**src/rtl/rr_onehot_arbiter.sv**
```systemverilog
// rr_onehot_arbiter: registered round-robin arbiter with a one-hot grant,
// a binary grant index and ack-based grant hold.
// Optional macro RR_ONEHOT_CHECK_EN builds a sticky grant-encoding checker
// that drives err; without it err is tied low.
module rr_onehot_arbiter #(
  parameter int NUM_REQ = 8,
  parameter int IDX_W   = $clog2(NUM_REQ)
) (
  input  logic               clk,
  input  logic               resetn,
  input  logic [NUM_REQ-1:0] req,
  input  logic               ack,
  output logic [NUM_REQ-1:0] gnt,
  output logic               gnt_valid,
  output logic [IDX_W-1:0]   gnt_idx,
  output logic               err
);

  typedef enum logic {
    IDLE  = 1'b0,
    GRANT = 1'b1
  } state_t;

  state_t             state_reg, state_next;
  logic [NUM_REQ-1:0] gnt_reg, gnt_next;
  logic [IDX_W-1:0]   idx_reg, idx_next;
  logic [IDX_W-1:0]   last_reg, last_next;

  // Search base: an ack'd grant becomes the new lowest-priority requester
  // in the same cycle, so back-to-back arbitration sees the updated pointer.
  logic [IDX_W-1:0]   search_base;
  logic               win_valid;
  logic [IDX_W-1:0]   win_idx;
  logic [NUM_REQ-1:0] win_onehot;
  logic               served;

  assign served      = (state_reg == GRANT) && ack;
  assign search_base = served ? idx_reg : last_reg;

  // Round-robin search: scan base+1 .. base (wrapping); the nearest set
  // request wins, so iterate farthest-first and let closer hits overwrite.
  always_comb begin
    win_valid = 1'b0;
    win_idx   = '0;
    for (int k = NUM_REQ; k >= 1; k--) begin
      int c;
      c = int'(search_base) + k;
      if (c >= NUM_REQ) c = c - NUM_REQ;
      if (req[c]) begin
        win_valid = 1'b1;
        win_idx   = IDX_W'(c);
      end
    end
  end

  // Decode the winning index into the one-hot grant pattern.
  generate
    for (genvar gi = 0; gi < NUM_REQ; gi++) begin : g_onehot
      assign win_onehot[gi] = win_valid && (win_idx == IDX_W'(gi));
    end
  endgenerate

  // Next-state logic: arbitrate from IDLE on any request, or from GRANT on ack.
  always_comb begin
    state_next = state_reg;
    gnt_next   = gnt_reg;
    idx_next   = idx_reg;
    last_next  = last_reg;
    if (served) begin
      last_next = idx_reg;
    end
    if (((state_reg == IDLE) && (|req)) || served) begin
      if (win_valid) begin
        state_next = GRANT;
        gnt_next   = win_onehot;
        idx_next   = win_idx;
      end else begin
        state_next = IDLE;
        gnt_next   = '0;
      end
    end
  end

  // State and output registers; reset restarts priority at requester 0.
  always_ff @(posedge clk or negedge resetn) begin
    if (!resetn) begin
      state_reg <= IDLE;
      gnt_reg   <= '0;
      idx_reg   <= '0;
      last_reg  <= IDX_W'(NUM_REQ - 1);
    end else begin
      state_reg <= state_next;
      gnt_reg   <= gnt_next;
      idx_reg   <= idx_next;
      last_reg  <= last_next;
    end
  end

  assign gnt       = gnt_reg;
  assign gnt_valid = (state_reg == GRANT);
  assign gnt_idx   = idx_reg;

`ifdef RR_ONEHOT_CHECK_EN
  logic err_reg;
  logic enc_bad;

  // Flag a grant that is not one-hot while valid, or non-zero while idle.
  always_comb begin
    int ones;
    ones = 0;
    for (int i = 0; i < NUM_REQ; i++) begin
      ones = ones + int'(gnt_reg[i]);
    end
    enc_bad = gnt_valid ? (ones != 1) : (ones != 0);
  end

  // Sticky error flag, cleared only by reset.
  always_ff @(posedge clk or negedge resetn) begin
    if (!resetn) begin
      err_reg <= 1'b0;
    end else if (enc_bad) begin
      err_reg <= 1'b1;
    end
  end

  assign err = err_reg;
`else
  assign err = 1'b0;
`endif

endmodule

```
**config.mk**
```make
export PLATFORM = ihp-sg13g2
export DESIGN_NAME = rr_onehot_arbiter
export DESIGN_NICKNAME = d
export VERILOG_FILES = /design/src/rtl/rr_onehot_arbiter.sv
export SDC_FILE = /design/constraint.sdc
export NUM_CORES = 1
export LEC_CHECK = 0
export BUFFER_PORTS_ARGS = -buffer_cell sg13g2_buf_4
export CAP_MARGIN = 15
export CORE_UTILIZATION = 50
export DETAILED_ROUTE_END_ITERATION = 8
export GPL_TIMING_DRIVEN = 0
export PLACE_DENSITY_LB_ADDON = 0.2
export REMOVE_ABC_BUFFERS = 1
export SKIP_CTS_REPAIR_TIMING = 1
export SYNTH_ARGS = -nofsm -noshare
export SYNTH_HDL_FRONTEND = slang
export SYNTH_SLANG_ARGS = --single-unit
```
**constraint.sdc**
```tcl
create_clock -name clk -period 5.66 [get_ports clk]
set_input_delay 0.849 -clock clk [delete_from_list [all_inputs] [get_ports clk]]
set_output_delay 0.849 -clock clk [all_outputs]
set_load 0.02 [all_outputs]
```
==> results of run 1 <==
==> report_power, final <==
group | switching, W | internal (W) | total [W]
clock network | 0.0000233 | 0.0000328 | 0.0000563
registers | 0.0000142 | 0.000194 | 0.000208
logic | 0.000412 | 0.000342 | 0.000754
==> routing by layer <==
layer / up-vias / part of all wire / track usage / wire (um)
Metal5: - / 0.0036 / 0 / 35
Metal4: 5 / 0.086 / 0.00152 / 826
Metal3: 145 / 0.42 / 0.124 / 4050
Metal2: 1138 / 0.49 / 0.230 / 4720
Metal1: 1230 / - / - / -
==> worst register-to-register path: stages (launching register included) <==
cell,delay (ns)
sg13g2_dfrbpq_1,0.25
sg13g2_nand2_2,0.05
sg13g2_buf_1,0.15
sg13g2_buf_1,0.23
sg13g2_mux2_1,0.21
sg13g2_buf_1,0.12
sg13g2_buf_1,0.21
sg13g2_inv_2,0.05
sg13g2_buf_1,0.23
sg13g2_buf_1,0.28
sg13g2_mux4_1,0.23
sg13g2_mux2_1,0.23
sg13g2_nor2_1,0.09
sg13g2_a21oi_1,0.04
sg13g2_a221oi_1,0.25
sg13g2_nand2_1,0.22
sg13g2_o21ai_1,0.14
==> layout make-up <==
type | instances | area [um2] | share of cell area
tie | 1 | 7.26 | 0.00161
sequential | 15 | 735 | 0.163
timing repair buffer | 66 | 639 | 0.142
clock inverter | 1 | 5.44 | 0.00121
clock buffer | 5 | 72.6 | 0.0161
multi-input combinational | 255 | 2940 | 0.654
inverter | 17 | 98.0 | 0.0218
==> through the flow <==
stage,total power (W),cells,worst slack (ns)
2_1_floorplan,0.000743,288,2.83
3_3_place_gp,0.000898,310,2.20
3_5_place_dp,0.000948,354,1.92
4_1_cts,0.00101,360,2.11
5_1_grt,0.00109,360,1.89
6_report,0.00102,360,2.07
==> logic make-up after synthesis <==
kind of cell | after synthesis
and+or+nand+nor | 139
AOI/OAI and AO/OA | 70
muxes | 42
buffers and inverters | 41
DFF | 15
xor gates and xnor gates | 4
other | 1
==> worst paths after layout <==
path                                start     endpoint  slack, ns  cells after the start
min in group asynchronous          resetn   gnt_idx[1]       1.08                      2
worst min register to register     gnt[2]       gnt[2]       0.28                      2
worst max-delay path                  ack       gnt[6]       2.07                     17
max in group asynchronous          resetn  last_reg[0]       4.29                      3
worst max register to register  gnt_valid       gnt[6]       2.55                     16
worst min-delay path               gnt[2]       gnt[2]       0.28                      2
==> placed cells by master, fill, tap and decap left out, types with 3 or more instances in the layout <==
master | netlist | layout
sg13g2_a21o_1 | 6 | 6
sg13g2_nor4_1 | 3 | 3
sg13g2_a22oi_1 | 10 | 10
sg13g2_or2_1 | 6 | 6
sg13g2_inv_1 | 14 | 15
sg13g2_nand2_1 | 41 | 41
sg13g2_buf_1 | 19 | 44
sg13g2_a221oi_1 | 7 | 7
sg13g2_and2_1 | 11 | 11
sg13g2_nand4_1 | 7 | 7
sg13g2_o21ai_1 | 29 | 29
sg13g2_nor2_1 | 19 | 19
sg13g2_nand3_1 | 12 | 12
sg13g2_nor3_1 | 7 | 7
sg13g2_mux2_1 | 32 | 32
sg13g2_nand2b_1 | 13 | 13
sg13g2_inv_2 | 3 | 3
sg13g2_buf_4 | 2 | 27
sg13g2_dfrbpq_1 | 15 | 15
sg13g2_and4_1 | 5 | 5
sg13g2_mux4_1 | 10 | 10
sg13g2_nor2b_1 | 11 | 11
sg13g2_a21oi_1 | 18 | 18
==> impl_summary.md, run 1 <==
Status
The flow ran to the end, and the final reports show no timing, DRC or antenna violations.

Route
The detailed-router iteration count before antenna repair is 4. Once detail routing completed, the nets flagged for antenna violations numbered 0. The routed wire length is 9.63 mm. The first routing iteration left 165 violations. The total number of vias is 2,518.

The wire length per cell after detailed routing is 26.8 um. In the routed design, unresolved DRC markers number 0. After detailed routing, the number of vias per cell comes to 6.99.

Timing
Summed over all failing endpoints, the final setup total negative slack is 0 ns. On the final layout, the worst hold slack is 0.283 ns. The headroom to the max-slew limit is 0.852. Setup repair after global routing left no endpoint under its margin. The achievable clock frequency is 279 MHz.

For the pin with the worst max-slew slack, the measured transition is 0.370 ns. The final number of max-transition violations is 0. The max-fanout violation count is 0. The fraction of the cycle the final worst path needs is 0.634. For the final database, setup skew stands at 0.00232 ns. The final hold violation count is 0. The number of setup violations in the final report is 0.

The worst path needs 3.59 ns of the cycle, external delays included.

Worst setup path
The signal on the critical path passes through buf_4 -> nand2_2 -> buf_1 -> buf_1 -> mux2_1 -> buf_1 -> buf_1 -> inv_2 -> buf_1 -> buf_1 -> mux4_1 -> mux2_1 -> nor2_1 -> a21oi_1 -> a221oi_1 -> nand2_1 -> o21ai_1. The worst setup path is launched from a primary input. The endpoint class of the critical path is a flip-flop. The slowest stage of the critical path belongs to the cell sg13g2_buf_1.

The kind of cell with the highest combined delay on the critical path is buffers and inverters. The buffer and inverter count on the worst path is 8. For the worst setup path, the data required time is 5.71 ns. The maximum fanout along the worst path is 8.

On the worst path, the slowest cell contributes a delay of 0.28 ns. The setup path with the least slack is of type in2reg. The signal arrival time at the worst endpoint is 3.63 ns.

Among the stages of the critical path, the cell type that occurs most often is sg13g2_buf_1.

Synthesis
The cell taking the most area after synthesis is sg13g2_dfrbpq_1. The most common cell in the synthesized netlist is sg13g2_nand2_1. The post-synthesis mux area share is 0.242. The sequential cell area fraction in the yosys report is 0.185. The synthesized-area fraction occupied by ao, oa, aoi and oai cells is 0.179. The post-synthesis cell count is 312. The share of the synthesized netlist area taken by xor and xnor gates is 0.0146. After synthesis, the largest family of logic cells by area is simple AND/OR/NAND/NOR gates.

For this run, the number of Yosys warnings is 1. By area the synthesized netlist is led by sg13g2_dfrbpq_1 18%, sg13g2_mux2_1 15%, sg13g2_mux4_1 9.6%. The average instance in the mapped netlist occupies 12.7 um2. Sorting the synthesized cells by how often they occur yields 41 x sg13g2_nand2_1, 32 x sg13g2_mux2_1, 29 x sg13g2_o21ai_1. The count of state elements after synthesis is 15.

The main flop type after synthesis is sg13g2_dfrbpq_1. The top cell type's share of synthesized area is 0.185. The area fraction in and, or, nand and nor cells after synthesis is 0.304. The total standard cell area after synthesis is 0.00398 mm2. The number of distinct library cell variants in the gate-level netlist after synthesis is 30.

Cells and area
The finished cells cover 0.00450 mm2. The repair_antennas step left the layout with diodes totalling 0. The number of flip-flops under the largest register name is 8. The number of fillers in the final layout is 465. The total number of nets in the final design is 372. In the final layout, the share of cells above drive strength 1 is 0.0861. From synthesis to final layout, the design area changed by 13.1%.

At the end of the flow the core is filled with cells to 0.583.

Place
The cell area reported after detailed placement is 0.00442 mm2. The final weighted congestion of routability-driven global placement is 0.478. In this run the tool buffered the top-level ports with 22 buffer cells.

The half-perimeter wire length after placement is 7.78 mm.

Floorplan
After floorplanning, the core was divided into 23 placement rows. For this floorplan the total number of well-tap instances is 0. The die boundary width is 124 um. The top-level port count is 24. The die is 124 um tall. The die covers 0.0154 mm2. The starting density of the core is 0.515. The area of the core is 0.00772 mm2.

Flow run
The total of max-cap violations is 0.

GRT
The number of global-route vias before repair is 2,467. The number of antenna violations at the first check in global routing is 0. The maximum number of pins on one net before global-route repair is 9. The wire length of the first global-routing pass is 15.4 mm. Across every metal layer, demand over resource in global routing totals 0.0855. After global routing the overflow that remains totals 0.

CTS
The maximum root-to-sink buffer count is 2. The TritonCTS buffer count is 5. The H-tree depth is 2.

The clock-pin slew of the registers on the worst-case setup and hold paths is 0.04 ns. The tree is rooted in a sg13g2_buf_4. The worst-skew pair later-pin latency is 0.18 ns. The clock drives 15 sinks. The clock tree from TritonCTS is done.

Power
For this design the ratio of total power to cell area is 226 mW/mm2. The leakage component of the power is 220 nW. Across the VDD grid, the largest voltage drop is 2.30 mV.

Worst hold path
The type of the tightest min-delay check is reg2reg.
Note: power is estimated with default switching activity, not from simulation.
==> inputs of run 2 (changes only) <==
--- a/config.mk
+++ b/config.mk
@@ -5,6 +5,7 @@
 export SDC_FILE = /design/constraint.sdc
 export NUM_CORES = 1
 export LEC_CHECK = 0
+export ABC_AREA = 1
 export BUFFER_PORTS_ARGS = -buffer_cell sg13g2_buf_4
 export CAP_MARGIN = 15
 export CORE_UTILIZATION = 50
==> constraint.sdc (replaced) <==
create_clock -name clk -period 3 [get_ports clk]
set_input_delay 0.45 -clock clk [delete_from_list [all_inputs] [get_ports clk]]
set_output_delay 0.45 -clock clk [all_outputs]
set_load 0.02 [all_outputs]
==> run 2 against run 1 <==
Clock skew up 0.0022 ns. First-iteration DRC count down 29%. Worst setup slack worse by 1.3 ns. Critical endpoint is now gnt[7]. Critical path type unchanged. Largest cell class unchanged. Core utilization up 1.1 points. Critical path depth up 1.
==> impl_summary.md, run 2 <==
Worst setup path
The worst-case reg-to-reg path depth is 16 (unchanged). The reg-to-reg setup timing slack came to 0.79 ns (-1.76 ns). The delay of the slowest cell on the worst path is 0.21 ns (-0.07 ns). STA classifies the critical path startpoint as a primary input. The path type of the worst setup path is in2reg. Counting stages on the worst path, the most repeated cell is sg13g2_nand2_2. The worst endpoint required time came to 3.07 ns (-2.64 ns).

The endpoint class of the critical path is a flip-flop. The signal arrival time at the worst endpoint is 2.34 ns (-1.29 ns). The critical path goes through buf_4 -> nand2_2 -> nand2_2 -> nand2_2 -> buf_1 -> buf_1 -> nand2_1 -> nand2_2 -> nand2_1 -> nand3_1 -> o21ai_1 -> nor2_1 -> nand4_1 -> a21oi_2 -> buf_1 -> nor2_2 -> nand3_1 -> nand2_1. The maximum fanout along the worst path is 8 (unchanged). The cell with the largest stage delay on the worst path is sg13g2_buf_1.

Route
The sum of Metal4 wire segment lengths after detailed routing is 142 um (-83%). The count of nets left with antenna violations after detail routing is 0 (unchanged). The final routed DRC violation total was 0 (unchanged). The wire length on Metal2 is 2.54 mm (-46%). The detailed-router iteration count before antenna repair was 4 (unchanged). The number of design-rule violations left by the first detailed-router iteration is 117 (-29%). The total number of vias was 1,386 (-45%).

The via density per instance is 5.54 (-21%). The sum of Metal3 wire segment lengths after detailed routing is 1.91 mm (-53%). The routed wire length is 4.59 mm (-52%). The wire length per cell after detailed routing is 18.4 um (-31%).

CTS
The worst-skew pair later-pin latency came to 0.18 ns (about the same). The H-tree depth came to 2 (unchanged). The clock-pin slew of the registers on the worst-case setup and hold paths was 0.05 ns (about the same). The maximum root-to-sink buffer count came to 2 (unchanged).

In this run the clock root is driven by a sg13g2_buf_2. TritonCTS built the clock tree. The number of clock sinks was 15 (unchanged).

The TritonCTS buffer count came to 5 (unchanged).

Floorplan
The die boundary width is 105 um (-16%). The number of tap cells added at floorplan is 0 (unchanged). The area of the core is 0.00470 mm2 (-39%). The total die area is 0.0110 mm2 (-29%). The top-level port count came to 24 (unchanged). The chip height was 105 um (-16%).

The starting density of the core is 0.516 (+0.000659). The placement row count is 18 (-22%).

Worst hold path
The type of the tightest min-delay check is reg2reg. The depth of the worst hold-timing path was 2 (unchanged).

Timing
The fraction of the cycle the final worst path needs is 0.757. Setup repair after global routing left no endpoint under its margin. The setup skew after layout is 0.00451 ns (+0.00219 ns).

The minimum clock period after layout is 2.27 ns. The max-fanout violation count came to 0 (unchanged). The setup TNS is 0 ns (unchanged).

The final number of max-transition violations was 0 (unchanged). Derived from the worst setup path, the maximum achievable clock frequency is 440 MHz. The number of setup violations in the final report is 0 (unchanged). The final hold violation count is 0 (unchanged). The actual transition at the worst max-transition pin is 0.341 ns (-0.0289 ns). The headroom to the max-slew limit came to 0.864 (+0.0115).

GRT
The maximum number of pins on one net before global-route repair is 9 (unchanged). The number of antenna violations at the first check in global routing was 0 (unchanged). The Metal2 global-route usage is 0.173 (-0.0570). The wire length of the first global-routing pass is 7.95 mm (-48%). The number of global-route vias before repair is 1,418 (-43%). The Metal4 layer usage reported by global route is 0.00226 (+0.000732). The global-route total usage across every layer is 0.0653 (-0.0202). The peak-usage layer in the global routing report is Metal2. The aggregate global routing overflow is 0 (unchanged). The fraction of Metal3 tracks used by global routing is 0.0963 (-0.0282).

Synthesis
The sequential cell area fraction in the yosys report is 0.303 (+0.118). The count of state elements after synthesis is 15 (unchanged). In the synthesized netlist, the cells that appear most often are 79 x sg13g2_nand2_1, 32 x sg13g2_nand3_1, 23 x sg13g2_nor2_1. The number of distinct library cell variants in the gate-level netlist after synthesis is 21 (-30%). The total standard cell area after synthesis is 0.00243 mm2 (-39%).

The top cell type's share of synthesized area came to 0.303 (+0.118). The warning count from the yosys run is 1 (unchanged). The mean instance size in the synthesized netlist is 11.1 um2 (-13%). In the post-synthesis netlist, the biggest area contributors are sg13g2_dfrbpq_1 30%, sg13g2_nand2_1 24%, sg13g2_nand3_1 12%.

The post-synthesis cell count was 218 (-30%). The most common cell in the synthesized netlist is sg13g2_nand2_1. The cell taking the most area after synthesis is sg13g2_dfrbpq_1.

The main flop type after synthesis is sg13g2_dfrbpq_1.

Flow run
The total of max-cap violations is 0 (unchanged).

Cells and area
The number of flip-flops under the largest register name was 8 (unchanged). The area added between synthesis and finish is 15.2%. The most common library cell in the layout ignoring fill and taps is sg13g2_nand2_1. The ratio of cells with drive above 1 in the final layout is 0.200 (+0.114). The number of fillers in the final layout came to 297 (-36%). The number of antenna cells inserted is 0 (unchanged). The top cell types in the final layout, fill and taps aside, are 79 x sg13g2_nand2_1, 32 x sg13g2_nand3_1, 23 x sg13g2_nor2_1. The total number of nets in the final design came to 262 (-30%).

Place
The half-perimeter wire length after placement is 3.77 mm (-52%). The final weighted congestion of routability-driven global placement was 0.471 (-1.3%). The number of buffers inserted by port buffering is 22 (unchanged).

Status
The run finished with clean final reports.
## run 2: cell types whose count changed after synthesis, moves of 12 or more
cell | previous run | this run
sg13g2_buf_1 | 19 | 1
sg13g2_mux2_1 | 32 | 0
sg13g2_nand2_1 | 41 | 79
sg13g2_nand2_2 | 1 | 13
sg13g2_nand3_1 | 12 | 32
sg13g2_o21ai_1 | 29 | 8
## run 2: worst paths after layout
path,startpoint,end
worst max-delay path,ack,gnt[7]
worst min-delay path,gnt[5],gnt[5]
worst max register to register,gnt_valid,gnt[7]
worst min register to register,gnt[5],gnt[5]
max in group asynchronous,resetn,gnt[4]
min in group asynchronous,resetn,gnt[3]
## run 2: per-stage QoR
step	cell area (um2)	cells	hold slack (ns)	utilization	setup slack (ns)
global route	2790	250	0.322	0.594	0.487
detailed placement	2740	244	0.286	0.583	0.539
CTS	2790	250	0.301	0.594	0.727
finish	2790	250	0.298	0.594	0.730
floorplan	2370	214	0.332	-	1.20
global placement	2690	236	0.284	0.571	0.792
## run 2: layer usage
metal	vias up	part of all wire
Metal3	26	0.42
Metal4	0	0.031
Metal1	766	-
Metal5	-	0
Metal2	594	0.55
## run 2: area by class of cell
type	count	area, um2	share of cell area
Sequential cell	15	735	0.263
Timing Repair Buffer	30	377	0.135
Multi-Input combinational cell	184	1540	0.551
Inverter	14	83.5	0.0299
Tie cell	1	7.26	0.00260
Clock buffer	5	45.4	0.0162
Clock inverter	1	5.44	0.00195
## run 2: worst max-delay path: cells and delay by family
| family | cells | cell delay, ns |
|---|---|---|
| AOI/OAI and AO/OA | 2 | 0.27 |
| and+or+nand+nor | 12 | 0.99 |
| buffers and inverters | 4 | 0.63 |
## run 2: kinds of logic after synthesis
kind of cell | count (synthesis) | synth area share
compound gates | 18 | 0.0740
xor+xnor | 1 | 0.00598
buf+inv | 18 | 0.0591
flops | 15 | 0.303
simple gates | 165 | 0.555
other cells | 1 | 0.00299
Power of run 2 is left out: the tool's default activity adds up to more than one toggle a clock period on the data nets, which glitch-free logic cannot reach.
